===== src/rtl/load_store_unit.sv =====
// Byte-serial load/store unit: splits byte/half/word CPU accesses into single-byte
// memory transactions, with a per-byte read timeout and sign/zero extension of loads.
module load_store_unit #(
  parameter int unsigned TIMEOUT = 16
) (
  input  logic        clk,
  input  logic        rst,
  input  logic        req_valid,
  output logic        req_ready,
  input  logic        req_write,
  input  logic [1:0]  req_size,
  input  logic        req_signed,
  input  logic [31:0] req_addr,
  input  logic [31:0] req_wdata,
  output logic        resp_valid,
  output logic        resp_err,
  output logic [31:0] resp_rdata,
  output logic [31:0] mem_addr,
  output logic [7:0]  mem_wdata,
  input  logic [7:0]  mem_rdata,
  output logic        mem_read_en,
  output logic        mem_write_en,
  input  logic        mem_ready
);

  localparam int unsigned CW = $clog2(TIMEOUT + 1);

  typedef enum logic [2:0] {IDLE, RD, WR, DONE, ERR} state_t;

  state_t        r_state;
  logic [1:0]    r_size;
  logic          r_signed;
  logic [31:0]   r_addr;
  logic [31:0]   r_wdata;
  logic [31:0]   r_data;
  logic [1:0]    r_idx;
  logic [CW-1:0] r_cnt;

  logic [1:0]    w_idx_nxt;
  logic          w_last;
  logic [31:0]   w_raw;
  logic [31:0]   w_ext;

  // w_raw merges the byte arriving this cycle so the final result can be
  // registered on the same edge that captures the last byte.
  always_comb begin
    w_idx_nxt = r_idx + 2'd1;
    unique case (r_size)
      2'b00:   w_last = (r_idx == 2'd0);
      2'b01:   w_last = (r_idx == 2'd1);
      default: w_last = (r_idx == 2'd3);
    endcase
    w_raw = r_data;
    w_raw[8*r_idx +: 8] = mem_rdata;
    unique case (r_size)
      2'b00:   w_ext = r_signed ? {{24{w_raw[7]}}, w_raw[7:0]}   : {24'd0, w_raw[7:0]};
      2'b01:   w_ext = r_signed ? {{16{w_raw[15]}}, w_raw[15:0]} : {16'd0, w_raw[15:0]};
      default: w_ext = w_raw;
    endcase
  end

  always_ff @(posedge clk) begin
    if (rst) begin
      r_state      <= IDLE;
      r_size       <= '0;
      r_signed     <= 1'b0;
      r_addr       <= '0;
      r_wdata      <= '0;
      r_data       <= '0;
      r_idx        <= '0;
      r_cnt        <= '0;
      req_ready    <= 1'b1;
      resp_valid   <= 1'b0;
      resp_err     <= 1'b0;
      resp_rdata   <= '0;
      mem_addr     <= '0;
      mem_wdata    <= '0;
      mem_read_en  <= 1'b0;
      mem_write_en <= 1'b0;
    end else begin
      resp_valid <= 1'b0;
      resp_err   <= 1'b0;
      resp_rdata <= '0;
      unique case (r_state)
        IDLE: begin
          if (req_valid) begin
            r_size    <= req_size;
            r_signed  <= req_signed;
            r_addr    <= req_addr;
            r_wdata   <= req_wdata;
            r_data    <= '0;
            r_idx     <= '0;
            r_cnt     <= '0;
            req_ready <= 1'b0;
            if (req_size == 2'b11) begin
              r_state    <= ERR;
              resp_valid <= 1'b1;
              resp_err   <= 1'b1;
            end else if (req_write) begin
              r_state      <= WR;
              mem_write_en <= 1'b1;
              mem_addr     <= req_addr;
              mem_wdata    <= req_wdata[7:0];
            end else begin
              r_state     <= RD;
              mem_read_en <= 1'b1;
              mem_addr    <= req_addr;
            end
          end
        end
        WR: begin
          if (w_last) begin
            r_state      <= DONE;
            resp_valid   <= 1'b1;
            mem_write_en <= 1'b0;
            mem_addr     <= '0;
            mem_wdata    <= '0;
          end else begin
            r_idx     <= w_idx_nxt;
            mem_addr  <= r_addr + 32'(w_idx_nxt);
            mem_wdata <= r_wdata[8*w_idx_nxt +: 8];
          end
        end
        RD: begin
          if (mem_ready) begin
            r_data[8*r_idx +: 8] <= mem_rdata;
            r_cnt <= '0;
            if (w_last) begin
              r_state     <= DONE;
              resp_valid  <= 1'b1;
              resp_rdata  <= w_ext;
              mem_read_en <= 1'b0;
              mem_addr    <= '0;
            end else begin
              r_idx    <= w_idx_nxt;
              mem_addr <= r_addr + 32'(w_idx_nxt);
            end
          end else if (r_cnt == CW'(TIMEOUT - 1)) begin
            r_state     <= ERR;
            resp_valid  <= 1'b1;
            resp_err    <= 1'b1;
            mem_read_en <= 1'b0;
            mem_addr    <= '0;
          end else begin
            r_cnt <= r_cnt + CW'(1);
          end
        end
        DONE, ERR: begin
          r_state   <= IDLE;
          req_ready <= 1'b1;
        end
        default: begin
          r_state   <= IDLE;
          req_ready <= 1'b1;
        end
      endcase
    end
  end

endmodule


===== config.mk =====
export PLATFORM = asap7
export DESIGN_NAME = load_store_unit
export DESIGN_NICKNAME = d
export VERILOG_FILES = /design/src/rtl/load_store_unit.sv
export SDC_FILE = /design/constraint.sdc
export NUM_CORES = 1
export LEC_CHECK = 0
export BUFFER_PORTS_ARGS = -buffer_cell BUFx4_ASAP7_75t_R
export CAP_MARGIN = 40
export CORE_ASPECT_RATIO = 1.5
export CORE_MARGIN = 1
export CORE_UTILIZATION = 40
export CORNER = BC
export CTS_CLUSTER_DIAMETER = 30
export DETAILED_ROUTE_END_ITERATION = 6
export MAX_ROUTING_LAYER = M5
export SLEW_MARGIN = 20
export SYNTH_ARGS = -nofsm -noshare
export SYNTH_HDL_FRONTEND = slang
export SYNTH_SLANG_ARGS = --single-unit

===== constraint.sdc =====
# times in ps, capacitances in fF
create_clock -name clk -period 260 [get_ports clk]
set_input_delay 52 -clock clk [delete_from_list [all_inputs] [get_ports clk]]
set_output_delay 52 -clock clk [all_outputs]
set_load 2 [all_outputs]

==> results.sh, run 1 <==
export IMPL_holdBufCountCts=0
export IMPL_timing_final_max_slew_violations=0
export IMPL_final_hold_violation_count=0
export IMPL_slew_limit_headroom_pct=68.89
export IMPL_power_leakage_nw=109.7
export IMPL_die_height_um=24.62
export IMPL_number_of_gates_given_a_new_drive_strength_after_cts=0
export IMPL_die_area_um2=420.4
export IMPL_m3_wirelength_mm=1.666
export IMPL_final_layout_size_suffix_gt1_share_pct=45.77
export IMPL_skew_ps=6.924
export IMPL_most_used_dff_post_synth="DFFHQNx1"
export IMPL_clkLatencyLatePin_ps=63
export IMPL_initialDrtViolationCount=167
export IMPL_timing_setup_tns_ps=0
export IMPL_clkSlewWorstSetupHoldPaths_ps=11
export IMPL_synth_seq_cells=186
export IMPL_p_per_area_nw_per_um2=22640
export IMPL_status="finished clean"
export IMPL_post_synth_xor_area_fraction_pct=1.411
export IMPL_drt_pass1_iterations=4
export IMPL_clockBufferDepth=2
export IMPL_num_rows=83
export IMPL_synthesis_area_per_instance_um2=0.1259
export IMPL_hpwlAfterDp_mm=2.356
export IMPL_syn_area_um2=136.4
export IMPL_initial_core_utilization_pct=40.54
export IMPL_cap_violations=0
export IMPL_number_of_vias_after_detailed_routing=9897
export IMPL_cp_max_fo=11
export IMPL_drc=0
export IMPL_finalCriticalPeriod_ps=247.4
export IMPL_synth_nets=1163
export IMPL_fin_area_um2=163.2
export IMPL_top_level_ports=157
export IMPL_m4_routed_wirelength_um=259
export IMPL_cp_required_ps=315
export IMPL_synth_compound_area_share_pct=28.43
export IMPL_track_usage_pct=12.20
export IMPL_kind_of_end_point_of_the_critical_path="flip-flop"
export IMPL_dpl_instance_area_um2=155.6
export IMPL_cts_htree_levels=4
export IMPL_tritoncts_buffer_count=17
export IMPL_portBuffers=156
export IMPL_timing_critical_path_from_type="flip-flop"
export IMPL_synthSimpleGateAreaFrac_pct=21.57
export IMPL_setup_viol=0
export IMPL_post_cts_setup_buffers=0
export IMPL_post_route_period_util_pct=95.16
export IMPL_core_area_um2=336.4
export IMPL_synth_cell_types=33
export IMPL_timing_worst_slew_pin_value_ps=99.55
export IMPL_antenna_left=0
export IMPL_synth_adder_area_share_pct=0
export IMPL_gp_congestion=0.6065
export IMPL_critPathKind="reg -> reg"
export IMPL_postSynthCellCount=1083
export IMPL_achievable_frequency_ghz=4.042
export IMPL_route_layer_m2_wl_mm=1.203
export IMPL_globalRouteOverflowTotal=0
export IMPL_syn_to_final_growth_pct=19.68
export IMPL_cts_tree="done"
export IMPL_synth_seq_area_share_pct=39.76
export IMPL_synth_comb_area_leader="compound AO/OA/AOI/OAI gates"
export IMPL_detail_route_vias_per_cell=7.090
export IMPL_dp_cells=1367
export IMPL_grt_start_max_net_pins=59
export IMPL_holdWs_ps=12.45
export IMPL_design_power_total_mw=3.696
export IMPL_final_net_count=1300
export IMPL_hp_class="in -> reg"
export IMPL_grt_first_pass_wirelength_mm=4.965
export IMPL_vdd_ir_drop_max_uv=8432
export IMPL_ctsRootBufferMaster="BUFx8"
export IMPL_grt_pass1_vias=9216
export IMPL_antenna_cells_inserted=0
export IMPL_yosys_warning_count=1
export IMPL_clock_sinks=186
export IMPL_worst_r2r_setup_slack_ps=13
export IMPL_async_reset_ff_share_pct=0
export IMPL_routedWlPerCell_um=2.302
export IMPL_setup_repair_after_global_routing_missed_its_margin="false"
export IMPL_worst_ep_arrival_time_ps=303
export IMPL_finish_cell_count_without_fillers=1396
export IMPL_die_width_um=17.08
export IMPL_detail_route_wirelength_mm=3.214
==> area by class of cell <==
cell class | instances | area, µm²
repair buffers | 206 | 20.85
well taps | 166 | 4.841
flip-flops and latches | 186 | 54.24
multi-input cells | 684 | 70.19
clock buffers | 27 | 7.465
clock inverters | 2 | 0.1750
inverters | 125 | 5.482
fillers | 1700 | 173.2
==> through the flow <==
step	setup slack, ps	util, %
floorplan	3.846	-
global placement	7.565	46.24
detailed placement	1.449	46.24
CTS	3.959	48.51
global route	1.733	48.52
finish	12.59	48.52
==> worst paths after layout <==
path / cells after the start / start / to
max reg2reg: 7 / r_addr[8] / mem_addr[24]
min reg2reg: 1 / r_cnt[4] / r_cnt[4]
min: 2 / rst / r_data[5]
max: 7 / r_addr[8] / mem_addr[24]
==> flip-flops by register name (all words and copies together) (netlist names) <==
signal / flops
mem_addr: 32
r_idx: 2
r_wdata: 32
mem_write_en: 1
r_addr: 32
resp_valid: 1
r_cnt: 5
mem_wdata: 8
req_ready: 1
resp_rdata: 32
r_signed: 1
mem_read_en: 1
resp_err: 1
r_size: 2
r_data: 32
r_state: 3
==> cell families after synthesis <==
family / after synthesis
AOI/OAI and AO/OA: 344
xor gates and xnor gates: 12
and+or+nand+nor: 328
DFF: 186
buffers and inverters: 213
==> critical path, stage by stage, from the launching register on <==
cell and delay, ps:
DFFHQNx1 38, OR4x1 31, OR5x1 42, OR3x2 33, BUFx3 23, OR4x1 27, AO32x1 21, OA211x2 22
==> cells in the final DEF (no fill, tap or decap), types with 2 or more instances in the layout <==
cell	synthesis	routed
XOR2x2	8	8
DFFHQNx1	186	186
XNOR2x2	4	4
AO221x1	7	7
AOI22x1	2	2
NAND2x1	132	131
AOI21x1	3	3
AO32x1	21	21
AND2x2	21	21
OR5x1	6	6
BUFx16f	0	16
NOR2x1	51	51
OR4x1	11	11
OR3x2	2	2
AND5x1	4	4
AND4x1	7	7
OR2x2	42	42
OAI22x1	2	2
BUFx2	86	2
OR3x1	28	28
OA211x2	161	161
BUFx3	0	40
AND3x1	21	21
BUFx4f	0	5
BUFx24	0	3
BUFx6f	2	9
OAI21x1	14	14
INVx1	125	124
BUFx4	0	156
AO21x1	47	47
AO31x2	6	6
OA21x2	78	78
==> where the power goes <==
part | switching (mW) | internal (mW) | leakage [nW] | total (mW)
Sequential | 0.0794 | 1.29 | 30.2 | 1.37
Clock | 0.444 | 0.817 | 7.53 | 1.26
Combinational | 0.518 | 0.546 | 71.9 | 1.06
Total | 1.04 | 2.65 | 110 | 3.70
==> Yosys cell counts (6+ instances only) <==
library cell | number | share of area, %
XOR2x2 | 8 | 0.94
OA211x2 | 161 | 14
AND3x1 | 21 | 1.3
OR5x1 | 6 | 0.51
OR2x2 | 42 | 2.7
AO21x1 | 47 | 3.0
AO31x2 | 6 | 1.0
AO32x1 | 21 | 1.8
INVx1 | 125 | 4.0
AND4x1 | 7 | 0.52
NOR2x1 | 51 | 3.3
BUFx2 | 86 | 4.6
OR3x1 | 28 | 1.8
OA21x2 | 78 | 5.8
AND2x2 | 21 | 1.3
DFFHQNx1 | 186 | 40
AO221x1 | 7 | 0.75
NAND2x1 | 132 | 8.5
OR4x1 | 11 | 0.82
OAI21x1 | 14 | 1.2
==> per-layer routing <==
metal / GRT usage [%] / part of all wire [%] / vias to the layer above
M4: 3.101 / 8.1 / 87
M1: - / - / 4015
M2: 19.75 / 37 / 5309
M3: 20.16 / 52 / 486
M7: - / 0 / -
M5: 2.403 / 2.6 / 0
M6: - / 0 / 0
Note: power is estimated with default switching activity, not from simulation.
==> inputs of run 2 (changes only) <==
- clock period: 260 -> 300 ps (I/O delays scaled with it)
==> run 2 against run 1 <==
Clock power decreased by 16%. Largest power group unchanged. Sequential cell count unchanged. Combinational power decreased by 16%. Critical path depth unchanged. Global-route usage decreased by 0.18 points. Critical endpoint is now mem_addr[17]. Power decreased by 15%.
==> results.sh, run 2 (synthesis results as in run 1) <==
export IMPL_status="finished clean"
export IMPL_cp_buffers_inverters=1
export IMPL_detail_route_wirelength_mm=3.200
export IMPL_initial_core_utilization_pct=40.54
export IMPL_clkLatencyLatePin_ps=62
export IMPL_final_layout_size_suffix_gt1_share_pct=44.83
export IMPL_antenna_cells_inserted=0
export IMPL_timing_critical_path_from_type="flip-flop"
export IMPL_dp_cells=1345
export IMPL_timing_setup_tns_ps=0
export IMPL_route_layer_m2_wl_mm=1.223
export IMPL_worst_r2r_setup_slack_ps=32
export IMPL_slew_limit_headroom_pct=59.08
export IMPL_post_cts_setup_buffers=0
export IMPL_p_per_area_nw_per_um2=19610
export IMPL_gp_congestion=0.6087
export IMPL_tritoncts_buffer_count=17
export IMPL_globalRouteOverflowTotal=0
export IMPL_detail_route_vias_per_cell=7.227
export IMPL_clockBufferDepth=2
export IMPL_final_net_count=1278
export IMPL_final_hold_violation_count=0
export IMPL_critical_path_max_stage_delay_ps=48
export IMPL_timing_final_max_slew_violations=0
export IMPL_cts_tree="done"
export IMPL_skew_ps=5.636
export IMPL_finalCriticalPeriod_ps=268.0
export IMPL_number_of_gates_given_a_new_drive_strength_after_cts=0
export IMPL_crit_path_top_delay_cell="DFFHQNx1"
export IMPL_cp_max_fo=16
export IMPL_cts_htree_levels=4
export IMPL_setup_viol=0
export IMPL_grt_pass1_vias=9228
export IMPL_clkSlewWorstSetupHoldPaths_ps=12
export IMPL_antenna_left=0
export IMPL_hpwlAfterDp_mm=2.280
export IMPL_power_leakage_nw=106.2
export IMPL_routedWlPerCell_um=2.327
export IMPL_die_area_um2=420.4
export IMPL_core_area_um2=336.4
export IMPL_cp_required_ps=356
export IMPL_final_common_cell="DFFHQNx1"
export IMPL_initialDrtViolationCount=267
export IMPL_mostFrequentLayoutCells="DFFHQNx1 (186), OA211x2 (161), BUFx4 (156), NAND2x1 (131), INVx1 (124)"
export IMPL_drc=0
export IMPL_critical_path_cell_chain="OR4x1 > OR5x1 > OR3x2 > BUFx3 > OR3x1 > AO32x1 > OA211x2"
export IMPL_number_of_vias_after_detailed_routing=9937
export IMPL_drt_pass1_iterations=4
export IMPL_post_route_period_util_pct=89.34
export IMPL_die_width_um=17.08
export IMPL_hp_class="in -> reg"
export IMPL_holdBufCountCts=0
export IMPL_die_height_um=24.62
export IMPL_grt_first_pass_wirelength_mm=4.910
export IMPL_finish_cell_count_without_fillers=1375
export IMPL_ctsRootBufferMaster="BUFx8"
export IMPL_portBuffers=156
export IMPL_critical_path_top_delay_family="simple AND/OR/NAND/NOR gates"
export IMPL_cap_violations=0
export IMPL_setup_repair_after_global_routing_missed_its_margin="false"
export IMPL_vdd_ir_drop_max_uv=6816
export IMPL_achievable_frequency_ghz=3.731
export IMPL_timing_worst_slew_pin_value_ps=130.9
export IMPL_clock_sinks=186
export IMPL_track_usage_pct=12.02
export IMPL_kind_of_end_point_of_the_critical_path="flip-flop"
export IMPL_worst_ep_arrival_time_ps=324
export IMPL_n_fill_cell=1744
export IMPL_m3_wirelength_mm=1.628
export IMPL_grt_start_max_net_pins=65
export IMPL_m4_routed_wirelength_um=255
export IMPL_syn_to_final_growth_pct=17.69
export IMPL_num_rows=83
export IMPL_top_level_ports=157
export IMPL_critPathKind="reg -> reg"
[run 2: through the flow]
step | total power [mW] | util, % | worst slack (ps) | instance area, µm² | hold WS (ps)
floorplan | 1.904 | - | 43.85 | 136.4 | 40.80
global placement | 2.113 | 45.53 | 29.94 | 153.2 | 42.77
detailed placement | 2.113 | 45.53 | 27.85 | 153.2 | 42.85
CTS | 3.160 | 47.72 | 30.27 | 160.5 | 20.98
global route | 3.232 | 47.72 | 25.83 | 160.5 | 20.96
finish | 3.148 | 47.72 | 31.97 | 160.5 | 24.55
[run 2: final cells by class]
class | count | area, µm² | share of cell area [%]
inverter | 125 | 5.482 | 3.415
multi-input combinational | 684 | 70.19 | 43.72
clock buffer | 27 | 7.100 | 4.423
tap | 166 | 4.841 | 3.015
timing repair buffer | 184 | 18.43 | 11.48
clock inverter | 3 | 0.2479 | 0.1544
sequential | 186 | 54.24 | 33.79
[run 2: final timing paths]
kind                startpoint            to  depth (start not counted)
setup reg to reg     r_addr[7]  mem_addr[17]                          7
setup / recovery     r_addr[7]  mem_addr[17]                          7
hold / removal    req_addr[11]    r_addr[11]                          2
hold reg to reg       r_cnt[4]      r_cnt[4]                          1
[run 2: power by group]
group / leakage [nW] / internal, mW / switching, mW
sequential: 30.2 / 1.12 / 0.0821
combinational: 68.8 / 0.457 / 0.429
clock: 7.17 / 0.669 / 0.391
[run 2: routing by layer]
metal,part of all wire (%),vias up,GRT usage (%)
M1,-,3972,-
M2,38,5400,20.31
M3,51,473,19.17
M4,8.0,92,2.807
M5,2.9,0,2.639
M6,0,0,-
M7,0,-,-
==> inputs of run 3 (changes only) <==
- ABC_AREA: unset -> 1
- CORE_MARGIN: 1 -> unset
==> run 3 against run 2 <==
Sequential share of layout area decreased by 1.3 points. Via count rose by 1.8%. Combinational power grew 31%. Clock power hardly changed. First-iteration DRC count down 53%. Synthesized area grew 3.7%. Critical path depth grew 2. Core utilization up 0.47 points. Hold slack got worse by 6.0 ps. Count of clock-buffer cells in the layout grew 1.
==> results.sh, run 3 <==
export IMPL_slew_limit_headroom_pct=67.47
export IMPL_finish_utilization_pct=48.19
export IMPL_post_synth_xor_area_fraction_pct=0.9073
export IMPL_postSynthCellCount=1161
export IMPL_cp_buffers_inverters=2
export IMPL_async_reset_ff_share_pct=0
export IMPL_skew_ps=5.378
export IMPL_ctsRootBufferMaster="BUFx8"
export IMPL_most_used_dff_post_synth="DFFHQNx1"
export IMPL_post_cts_setup_buffers=0
export IMPL_final_hold_violation_count=0
export IMPL_number_of_gates_given_a_new_drive_strength_after_cts=0
export IMPL_yosys_warning_count=1
export IMPL_initialDrtViolationCount=126
export IMPL_globalRouteOverflowTotal=0
export IMPL_power_leakage_nw=101.8
export IMPL_final_common_cell="DFFHQNx1"
export IMPL_synth_largest_area_cell="DFFHQNx1"
export IMPL_syn_area_um2=141.4
export IMPL_synth_comb_area_leader="compound AO/OA/AOI/OAI gates"
export IMPL_power_switching_share_pct=31.46
export IMPL_cp_required_ps=349
export IMPL_critical_path_max_stage_delay_ps=61
export IMPL_cts_htree_levels=4
export IMPL_hpwlAfterDp_mm=2.456
export IMPL_timing_worst_slew_pin_value_ps=104.1
export IMPL_top_level_ports=157
export IMPL_antenna_left=0
export IMPL_timing_final_max_slew_violations=0
export IMPL_synth_common_cells="DFFHQNx1 (186), INVx1 (184), OA21x2 (180)"
export IMPL_holdBufCountCts=0
export IMPL_num_rows=84
export IMPL_syn_to_final_growth_pct=18.11
export IMPL_netSwitchingPower_mw=1.098
export IMPL_clkPwrFrac_pct=30.1
export IMPL_hp_class="in -> reg"
export IMPL_post_route_period_util_pct=89.49
export IMPL_clkSlewWorstSetupHoldPaths_ps=11
export IMPL_final_layout_size_suffix_gt1_share_pct=37.87
export IMPL_achievable_frequency_ghz=3.725
export IMPL_initial_core_utilization_pct=40.80
export IMPL_clockBufferDepth=2
export IMPL_drc=0
export IMPL_synth_seq_area_share_pct=38.35
export IMPL_routedWlPerCell_um=2.241
export IMPL_detail_route_vias_per_cell=6.861
export IMPL_p_per_area_nw_per_um2=20890
export IMPL_clkLatencyLatePin_ps=61
export IMPL_grt_first_pass_wirelength_mm=5.133
export IMPL_leading_cell_type_by_number_of_instances_after_synthesis="DFFHQNx1"
export IMPL_synth_adder_area_share_pct=0.1856
export IMPL_kind_of_end_point_of_the_critical_path="flip-flop"
export IMPL_setup_repair_after_global_routing_missed_its_margin="false"
export IMPL_synth_compound_area_share_pct=31.56
export IMPL_cts_tree="done"
export IMPL_synth_nets=1241
export IMPL_route_layer_m2_wl_mm=1.247
export IMPL_core_area_um2=346.6
export IMPL_p_int_mw=2.392
export IMPL_die_height_um=25.03
export IMPL_portBuffers=156
export IMPL_synthesis_area_per_instance_um2=0.1218
export IMPL_timing_setup_tns_ps=0
export IMPL_synth_cell_types=35
export IMPL_worst_ep_arrival_time_ps=317
export IMPL_ys_top_cells_by_area="DFFHQNx1 (38%), OA21x2 (13%), AO21x1 (5.9%)"
export IMPL_track_usage_pct=12.18
export IMPL_final_net_count=1375
export IMPL_m4_routed_wirelength_um=204
export IMPL_cap_violations=0
export IMPL_critical_path_top_delay_family="simple AND/OR/NAND/NOR gates"
export IMPL_setup_viol=0
export IMPL_vdd_ir_drop_max_uv=6521
export IMPL_timing_critical_path_from_type="flip-flop"
export IMPL_tritoncts_buffer_count=17
export IMPL_grt_pass1_vias=9628
export IMPL_crit_path_top_delay_cell="DFFHQNx1"
export IMPL_detail_route_wirelength_mm=3.305
export IMPL_drt_pass1_iterations=4
export IMPL_die_area_um2=434.3
export IMPL_synth_seq_cells=186
export IMPL_die_width_um=17.35
export IMPL_finalCriticalPeriod_ps=268.5
export IMPL_mostFrequentLayoutCells="DFFHQNx1 (186), INVx1 (182), OA21x2 (180), BUFx4 (156), AO21x1 (95)"
export IMPL_synth_top_cell_area_share_pct=38.35
export IMPL_critical_path_cell_chain="AND2x2 > INVx1 > AND2x2 > NOR2x2 > AOI21x1 > INVx4 > AOI21x1 > NAND2x1 > AOI21x1"
export IMPL_status="finished clean"
export IMPL_worst_r2r_setup_slack_ps=32
export IMPL_antenna_cells_inserted=0
export IMPL_m3_wirelength_mm=1.751
export IMPL_gp_congestion=0.6003
export IMPL_grt_start_max_net_pins=51
export IMPL_number_of_vias_after_detailed_routing=10120
export IMPL_clock_sinks=186
export IMPL_crit_top_cell="AOI21x1"
export IMPL_critPathKind="reg -> reg"
export IMPL_fraction_of_power_consumed_by_sequential_logic_pct=36.6
export IMPL_cp_max_fo=15
export IMPL_p_comb_share_pct=33.3
export IMPL_synthSimpleGateAreaFrac_pct=19.41
==> run 3: worst paths after layout <==
check                                 start      endpoint  cells after the start
worst max-delay path               r_idx[0]  mem_addr[27]                      9
worst min-delay path            req_addr[8]     r_addr[8]                      3
worst max register to register     r_idx[0]  mem_addr[27]                      9
worst min register to register  r_wdata[23]   r_wdata[23]                      1
==> run 3: area by class of cell <==
cell class              count  area, µm²
multi-input cells         719      73.63
flip-flops and latches    186      54.24
fillers                  1810      179.6
inverters                 190      8.456
clock buffers              28      7.086
clock inverters             3     0.2479
well taps                 168      4.899
repair buffers            181      18.46
==> run 3: logic make-up (layout without fill, tap and decap cells) <==
family	count (synthesis)	after routing
xor gates and xnor gates	8	8
buffers and inverters	256	402
DFF	186	186
AOI/OAI and AO/OA	420	420
adders and majority gates	2	2
and+or+nand+nor	289	289
==> run 3: routing by layer <==
layer | share of wire, % | track usage (%)
M5 | 3.1 | 2.896
M4 | 6.2 | 2.072
M7 | 0 | -
M6 | 0 | -
M2 | 38 | 19.54
M3 | 53 | 20.64
==> run 3: worst reg2reg max path, stage by stage, from the launching register on <==
cell,delay (ps)
DFFHQNx1,61
AND2x2,39
INVx1,29
AND2x2,21
NOR2x2,14
AOI21x1,23
INVx4,26
AOI21x1,25
NAND2x1,9
AOI21x1,10
==> run 3: stage by stage <==
stage	hold WS, ps	setup WS, ps	std cells	area, µm²	total power, mW
final	18.59	31.54	1475	167.0	3.489
after global routing	17.34	21.42	1475	167.0	3.589
after CTS	15.91	33.55	1475	167.0	3.509
after detailed placement	38.75	31.18	1444	159.7	2.467
after global placement	38.34	32.10	1444	159.7	2.463
after floorplan	37.43	63.81	1161	141.4	2.226
==> run 3: power groups by stage <==
stage	combinational, mW	sequential [mW]	clock (mW)
after floorplan	0.937	1.29	0
after global routing	1.22	1.28	1.09
final	1.16	1.28	1.05
after CTS	1.17	1.28	1.06
after global placement	1.16	1.30	0
after detailed placement	1.16	1.30	0
